==> src/rtl/mem_arbiter.sv <==
// Arbitrates the shared RAM port between instruction fetch and data access.
// Data wins by default; a completion-streak counter bounds fetch starvation.
module mem_arbiter #(
  parameter int STARVE_LIMIT = 4
) (
  input  logic                              CLK,
  input  logic                              nRST,
  input  logic                              iREN,
  input  logic [31:0]                       iaddr,
  output logic                              iwait,
  output logic [31:0]                       iload,
  input  logic                              dREN,
  input  logic                              dWEN,
  input  logic [31:0]                       daddr,
  input  logic [31:0]                       dstore,
  output logic                              dwait,
  output logic [31:0]                       dload,
  output logic                              ramREN,
  output logic                              ramWEN,
  output logic [31:0]                       ramaddr,
  output logic [31:0]                       ramstore,
  input  logic [31:0]                       ramload,
  input  logic [1:0]                        ramstate,
  output logic [1:0]                        state_dbg,
  output logic [$clog2(STARVE_LIMIT+1)-1:0] streak_dbg
);

  localparam int SW = $clog2(STARVE_LIMIT + 1);
  localparam logic [1:0] RAM_ACCESS = 2'd2;
  localparam logic [1:0] RAM_ERROR  = 2'd3;

  typedef enum logic [1:0] {IDLE = 2'd0, ISERVE = 2'd1, DSERVE = 2'd2} state_t;

  state_t        state_q, state_d;
  logic [SW-1:0] streak_q;
  logic          d_req;
  logic          starve;
  logic          i_done;
  logic          d_done;

  // Handshake: a requester raises its enable and holds it until its wait
  // output is 0 in a cycle; that cycle is the completion and carries load.
  assign d_req  = dREN | dWEN;
  assign starve = iREN && (streak_q == SW'(STARVE_LIMIT));

  always_ff @(posedge CLK or negedge nRST) begin
    if (!nRST) begin
      state_q <= IDLE;
    end else begin
      state_q <= state_d;
    end
  end

  always_comb begin
    state_d  = state_q;
    ramREN   = 1'b0;
    ramWEN   = 1'b0;
    ramaddr  = '0;
    ramstore = '0;
    i_done   = 1'b0;
    d_done   = 1'b0;
    unique case (state_q)
      IDLE: begin
        if (d_req && !starve)  state_d = DSERVE;
        else if (iREN)         state_d = ISERVE;
        else if (d_req)        state_d = DSERVE;
      end
      ISERVE: begin
        ramaddr = iaddr;
        ramREN  = iREN;
        if (!iREN) begin
          state_d = IDLE;
        end else if (ramstate == RAM_ACCESS) begin
          i_done  = 1'b1;
          state_d = IDLE;
        end else if (ramstate == RAM_ERROR) begin
          state_d = IDLE;
        end
      end
      DSERVE: begin
        ramaddr  = daddr;
        ramstore = dstore;
        ramWEN   = dWEN;
        ramREN   = dREN & ~dWEN;
        if (!d_req) begin
          state_d = IDLE;
        end else if (ramstate == RAM_ACCESS) begin
          d_done  = 1'b1;
          state_d = IDLE;
        end else if (ramstate == RAM_ERROR) begin
          state_d = IDLE;
        end
      end
      default: state_d = IDLE;
    endcase
  end

  // Streak counts data completions that happened while a fetch was waiting.
  always_ff @(posedge CLK or negedge nRST) begin
    if (!nRST) begin
      streak_q <= '0;
    end else if (d_done && iREN) begin
      if (streak_q != SW'(STARVE_LIMIT)) streak_q <= streak_q + 1'b1;
    end else if (i_done || !iREN) begin
      streak_q <= '0;
    end
  end

  assign iwait      = iREN & ~i_done;
  assign dwait      = d_req & ~d_done;
  assign iload      = i_done ? ramload : '0;
  assign dload      = d_done ? ramload : '0;
  assign state_dbg  = state_q;
  assign streak_dbg = streak_q;

endmodule

==> config.mk <==
export PLATFORM = ihp-sg13g2
export DESIGN_NAME = mem_arbiter
export DESIGN_NICKNAME = d
export VERILOG_FILES = /design/src/rtl/mem_arbiter.sv
export SDC_FILE = /design/constraint.sdc
export NUM_CORES = 1
export LEC_CHECK = 0
export ABC_AREA = 1
export CORE_MARGIN = 30
export CORE_UTILIZATION = 40
export CTS_CLUSTER_DIAMETER = 150
export DETAILED_ROUTE_END_ITERATION = 10
export DONT_BUFFER_PORTS = 1
export GPL_ROUTABILITY_DRIVEN = 0
export PLACE_DENSITY = 0.62
export REMOVE_ABC_BUFFERS = 1
export SYNTH_ARGS = -nofsm -noshare
export SYNTH_HDL_FRONTEND = slang
export SYNTH_SLANG_ARGS = --single-unit
==> constraint.sdc <==
create_clock -name CLK -period 1.3 [get_ports CLK]
set_input_delay 0.26 -clock CLK [delete_from_list [all_inputs] [get_ports CLK]]
set_output_delay 0.26 -clock CLK [all_outputs]
set_load 0.1 [all_outputs]
==> results.toml, run 1 <==
[run_status]
status = "aborted with a tool error"
haltStage = "clock tree synthesis (4_1_cts)"
firstError = "[ERROR DPL-0038] Utilization greater than 100%, impossible to legalize"

[clock_tree]
cts_setup_buffers = 8
clk_path_buf_depth = 2
cts-resized-gates = 100
htree_levels = 1
clock-sinks = 5
ctsHoldBuffers = 0
cts_inserted_buffers = 3
cts-root-buf = "buf_4"

[placed_design]
dp_hpwl_um = 19700
post-place-ws_ns = -0.0675
portBuffers = 0

[yosys]
yosys_warnings = 1
yosys_register_bits = 5
synth_cells = 293
synth.distinct_cells = 18
synth_top_area_share_pct = 21.2
syn_area_per_cell_um2 = 8.16
yosys-top-cells-area = "nor2_1 (21%), inv_1 (16%), nand2_1 (13%)"
synth_top_cell_by_area = "nor2_1"
seq_area_frac_synth_pct = 10.2
netlist_area_um2 = 2390

[floorplanning]
start_util_pct = 41.2
die-width_um = 137
ios = 272
die_height_um = 137
rows = 20
cells in the mapped netlist (all sizes together):
| cell | n |
|---|---|
| a21oi | 2 |
| nand2b | 2 |
| buf | 17 |
| nand3 | 5 |
| nand2 | 45 |
| inv | 71 |
| and3 | 1 |
| xnor2 | 1 |
| nor2 | 71 |
| nand3b | 1 |
| nor3 | 1 |
| nand4 | 1 |
| nor2b | 35 |
| o21ai | 35 |
| dfrbpq | 5 |
per-stage QoR:
step           std cells  hold WS, ns  cell area [um2]
3_5_place_dp         445        0.333             5680
3_3_place_gp         445        0.301             5680
2_1_floorplan        276        0.341             2270
kinds of logic after synthesis:
family | Yosys count | share of synthesized area (%)
simple gates | 162 | 53.6
buf+inv | 88 | 21.5
compound gates | 37 | 14.0
flops | 5 | 10.2
xor+xnor | 1 | 0.607
==> inputs of run 2 (changes only) <==
CORE_UTILIZATION = 25   (was 40)
CTS_CLUSTER_DIAMETER = not set   (was 150)
PLACE_DENSITY = not set   (was 0.62)
PLACE_DENSITY_LB_ADDON = 0.15   (was not set)
==> run 2 against run 1 <==
The flow now finishes, with violations (negative setup slack). Area after synthesis stayed put. Synthesized cell count stayed put.
==> results.toml, run 2 <==
[run_status]
status = "finished with violations"
violations = "negative setup slack"

[sta]
timing.fmax_mhz = 766
rsz0062_at_grt = "yes"
fanout_violations = 0
final-max-slew-violation-count = 0
fin_setup_tns_ns = -0.00526
setup_viol = 1
min_period_ns = 1.31
layout_setup_ws_ns = -0.00526
finalCritPeriodShare_pct = 100
worst_clock_skew_ns = 0.00359
final-hold-violation-count = 0
max_slew_margin_pct = 81.3
worst_pin_slew_ns = 0.469

[pwr]
switching_share_pct = 63.2
power_uw = 5300
pwr-share-comb_pct = 92.8
p_seq_share_pct = 4.8
intPower_uw = 1950
power_density_nw_per_um2 = 859
p_switching_uw = 3350
peakVddDrop_v = 0.0173
p_leak_uw = 0.291
clkPwrFrac_pct = 2.4

[yosys]
synth_xor_area_share_pct = 0.607
syn_area_per_cell_um2 = 8.16
synth_most_common_cell = "nor2_1"
yosys_warnings = 1
synthFlopType = "dfrbpq_1"
synth_top_area_share_pct = 21.2
synth_top_cell_by_area = "nor2_1"
synth_comb_area_leader = "simple AND/OR/NAND/NOR gates"
netlist_area_um2 = 2390
synth_mux_area_share_pct = 0
yosys_register_bits = 5
yosys-top-cells-area = "nor2_1 (21%), inv_1 (16%), nand2_1 (13%)"
synth_compound_area_share_pct = 14.0
synth_cells = 293
synth_simple_gate_area_share_pct = 53.6
seq_area_frac_synth_pct = 10.2
synth.distinct_cells = 18
synth_common_cells = "nor2_1 (70), inv_1 (69), nand2_1 (44)"

[clock_tree]
cts_inserted_buffers = 3
ctsHoldBuffers = 0
htree_levels = 1
insertion_delay_ns = 0.16
clk_path_buf_depth = 2
clock-sinks = 5
cts_tree = "built"
clk_pin_slew_ns = 0.03
cts-root-buf = "buf_4"

[critical_path]
critPathLaunchType = "register"
critPathArrivalTime_ns = 1.05
r2r_end = "state_dbg[1]"
reg2reg_setup_slack_ns = 0.17
cp-end-kind = "output pin"
criticalPathCategory = "register to output pin"
cp-startpoint = "state_dbg[0]"
required_ns = 1.04
endpoint = "iload[30]"
ff2ff_path_depth = 5
path_max_fanout = 8
rr_startpoint = "state_dbg[0]"

[worst_hold_path]
hp-class = "input port to register"

[route]
num_vias = 2241
ant_nets = 0
first_pass_iters = 4
wl_per_cell_um = 39.1
first_iter_violations = 107
wirelength_um = 17700
drcViolationCount = 0
vias_per_cell = 4.94

[floorplanning]
nWellTaps = 0
start_util_pct = 26.0
die_height_um = 158
die-width_um = 158
ios = 272
core_um2 = 9210
die_area_um2 = 24900
rows = 25

[global_route]
grt_max_degree = 9
grt_pass1_vias = 2340
grt_use_total_pct = 8.89
antenna_found_initial = 0
grt_remaining_overflow = 0
grt_first_pass_wirelength_um = 22200

[finish]
fin_util_pct = 67.1
area_growth_pct = 158
finalNonFillerCells = 454
largest_reg_flops = 3
layout_commonest_cell = "buf_8"
final_cell_area_um2 = 6180
nNetsFinal = 590
mostFrequentLayoutCells = "buf_8 (131), inv_1 (70), nor2_2 (54), nand2_1 (43), o21ai_1 (35)"
drive_above_1_share_pct = 53.5
antennaDiodeCount = 0

[placed_design]
place_inst = 444
dp_hpwl_um = 16100
portBuffers = 0
placed_cell_area_um2 = 5670

[job]
drv_cap = 0
[run 2: power by group through the flow]
stage | registers, uW | clock network [uW] | logic, uW
final | 255 | 128 | 4920
after global routing | 256 | 139 | 5050
after CTS | 256 | 128 | 4790
after detailed placement | 255 | 0 | 4740
after global placement | 253 | 0 | 4730
after floorplan | 326 | 0 | 2760
[run 2: cell type report]
| class | count | area (um2) |
|---|---|---|
| Timing Repair Buffer | 174 | 3580 |
| Fill cell | 457 | 3030 |
| Multi-Input combinational cell | 200 | 1900 |
| Inverter | 71 | 397 |
| Sequential cell | 5 | 249 |
| Clock buffer | 3 | 43.5 |
| Clock inverter | 1 | 5.44 |
[run 2: worst min path at each step]
stage / start / to / slack, ns / cells past startpoint
2_1_floorplan: ramstate[1] / state_dbg[0] / 0.34 / 1
3_3_place_gp: streak_dbg[1] / streak_dbg[1] / 0.31 / 2
3_5_place_dp: streak_dbg[1] / streak_dbg[1] / 0.31 / 2
4_1_cts: ramstate[1] / state_dbg[0] / 0.18 / 1
5_1_grt: nRST / streak_dbg[2] / 0.19 / 0
6_report: ramstate[1] / state_dbg[0] / 0.19 / 1
[run 2: worst max-delay path, stage by stage, from the launching register on]
cell and delay, ns:
dfrbpq_2 0.20, inv_4 0.03, nor2_2 0.07, nand3_1 0.09, buf_4 0.11, buf_1 0.12
nor2_1 0.13, buf_8 0.14
[run 2: per-layer routing]
layer,track usage (%),vias up,share of wire [%],wire (um)
Metal1,-,1173,-,-
Metal2,17.9,1035,44,7830
Metal3,17.6,31,55,9840
Metal4,0,2,0.36,64
Metal5,0,-,0.039,7
[run 2: repair_timing]
action	CTS	global route
endpoints found under the setup margin	92	118
gates resized for setup	34	78
endpoints found under the hold margin	0	0
pin swaps	2	7
setup buffers	4	3
[run 2: through the flow]
step | hold WS [ns] | setup slack [ns]
final | 0.192 | -0.00526
after floorplan | 0.341 | -1.59
after detailed placement | 0.312 | 0.0220
after global placement | 0.305 | 0.0334
after global routing | 0.190 | -0.0704
after CTS | 0.180 | -0.0248
[run 2: logic make-up (layout without fill, tap and decap cells)]
logic type,count (synthesis),count (layout)
buffers and inverters,88,249
AO/OA/AOI/OAI,37,37
flip-flops,5,5
XOR/XNOR,1,1
AND/OR/NAND/NOR,162,162
No activity file was read; power rests on OpenSTA's default activity.
==> inputs of run 3 (changes only) <==
clock period = 1.45 ns   (was 1.3 ns; I/O delays follow)
==> run 3 against run 2 <==
The flow now finishes without violations. First-iteration DRC count shrank 50%. Sequential power decreased by 10%. Clock skew is 0.0014 ns lower.
==> results.toml, run 3 (synthesis gave the netlist of run 2 again) <==
[finish]
layout_commonest_cell = "buf_8"
final_cell_area_um2 = 5710
finalNonFillerCells = 447
largest_reg_flops = 3
nNetsFinal = 583
area_growth_pct = 139
antennaDiodeCount = 0
mostFrequentLayoutCells = "buf_8 (131), inv_1 (70), nor2_1 (68), nand2_1 (44)"
drive_above_1_share_pct = 34.9
fillers = 481

[critical_path]
criticalPathCategory = "register to output pin"
required_ns = 1.16
critPathLaunchType = "register"
cp-end-kind = "output pin"
path_max_fanout = 8
critPathArrivalTime_ns = 1.09

[global_route]
gr-max-usage-layer = "Metal2"
grt_max_degree = 9
grt_pass1_vias = 2269
grt_first_pass_wirelength_um = 21700
grt_remaining_overflow = 0
grt_use_total_pct = 8.67
metal3_usage_pct = 16.9
antenna_found_initial = 0
use_metal2_pct = 17.7
grtUsagemetal4_pct = 0

[floorplanning]
ios = 272
die-width_um = 158
start_util_pct = 26.0
die_height_um = 158
rows = 25
nWellTaps = 0
core_um2 = 9210
die_area_um2 = 24900

[clock_tree]
cts-root-buf = "buf_4"
insertion_delay_ns = 0.16
htree_levels = 1
clock-sinks = 5
ctsHoldBuffers = 0
cts_tree = "built"
clk_pin_slew_ns = 0.03
clk_path_buf_depth = 2
cts_inserted_buffers = 3

[pwr]
peakVddDrop_v = 0.00891
p_leak_uw = 0.312
power_density_nw_per_um2 = 803

[sta]
final-hold-violation-count = 0
rsz0062_at_grt = "no"
fanout_violations = 0
final-max-slew-violation-count = 0
worst_clock_skew_ns = 0.00218
worst_pin_slew_ns = 0.451
min_period_ns = 1.38
max_slew_margin_pct = 82.0
timing.fmax_mhz = 726
setup_viol = 0
finalCritPeriodShare_pct = 95.0

[route]
first_iter_violations = 54
drcViolationCount = 0
ant_nets = 0
vias_per_cell = 4.77
wirelength_um = 16900
first_pass_iters = 4
wl_per_cell_um = 37.9
num_vias = 2132

[placed_design]
placed_cell_area_um2 = 5630
portBuffers = 0
place_inst = 442
dp_hpwl_um = 16100

[job]
drv_cap = 0

[worst_hold_path]
hp-class = "input port to register"

[run_status]
status = "finished, final reports clean"
run 3: final cells by class:
| class | count | area (um2) | area share [%] |
|---|---|---|---|
| sequential | 5 | 247 | 4.32 |
| clock buffer | 3 | 43.5 | 0.763 |
| clock inverter | 1 | 5.44 | 0.0954 |
| inverter | 71 | 390 | 6.83 |
| multi-input combinational | 200 | 1640 | 28.7 |
| timing repair buffer | 167 | 3380 | 59.2 |
run 3: power by group:
| group | switching, uW | total (uW) | internal (uW) |
|---|---|---|---|
| Sequential | 12.7 | 229 | 216 |
| Combinational | 2900 | 4240 | 1350 |
| Clock | 35.7 | 113 | 77.3 |
run 3: path summary, 6_finish.rpt:
path | from | endpoint | slack (ns) | cells past startpoint
max | state_dbg[0] | ramaddr[13] | 0.07 | 7
min | ramstate[1] | state_dbg[0] | 0.21 | 1
max reg2reg | state_dbg[0] | streak_dbg[0] | 0.32 | 9
min reg2reg | streak_dbg[1] | streak_dbg[1] | 0.32 | 2
max in group asynchronous | nRST | state_dbg[0] | 1.20 | 0
min in group asynchronous | nRST | streak_dbg[0] | 0.23 | 0
run 3: per-layer routing:
layer / wire length (um) / vias to the layer above
Metal1: - / 1156
Metal2: 7220 / 964
Metal3: 9680 / 12
Metal4: 29 / 0
Metal5: 0 / -
run 3: what timing repair did:
| action | 4_1_cts | 5_1_grt |
|---|---|---|
| endpoints found under the setup margin | 2 | 64 |
| gates cloned | 0 | 0 |
| pin swaps | 0 | 2 |
| resized for setup | 2 | 9 |
| setup buffers | 0 | 1 |
| hold endpoints to repair | 0 | 0 |
run 3: stage by stage:
step / setup TNS [ns] / worst slack (ns) / total power, uW / utilization (%) / hold slack [ns]
after global routing: 0 / 0.0000294 / 4700 / 62.0 / 0.218
after detailed placement: 0 / 0.0661 / 4470 / 61.1 / 0.310
after floorplan: -148.13 / -1.47 / 2760 / - / 0.371
after CTS: 0 / 0.00798 / 4590 / 61.7 / 0.216
after global placement: 0 / 0.0977 / 4440 / 61.1 / 0.303
final: 0 / 0.0730 / 4590 / 62.0 / 0.215
run 3: critical path: stages (launching register included):
cell	delay [ns]
dfrbpq_1	0.18
inv_2	0.04
nand2_2	0.06
buf_4	0.10
buf_2	0.12
buf_1	0.12
o21ai_1	0.15
buf_8	0.15
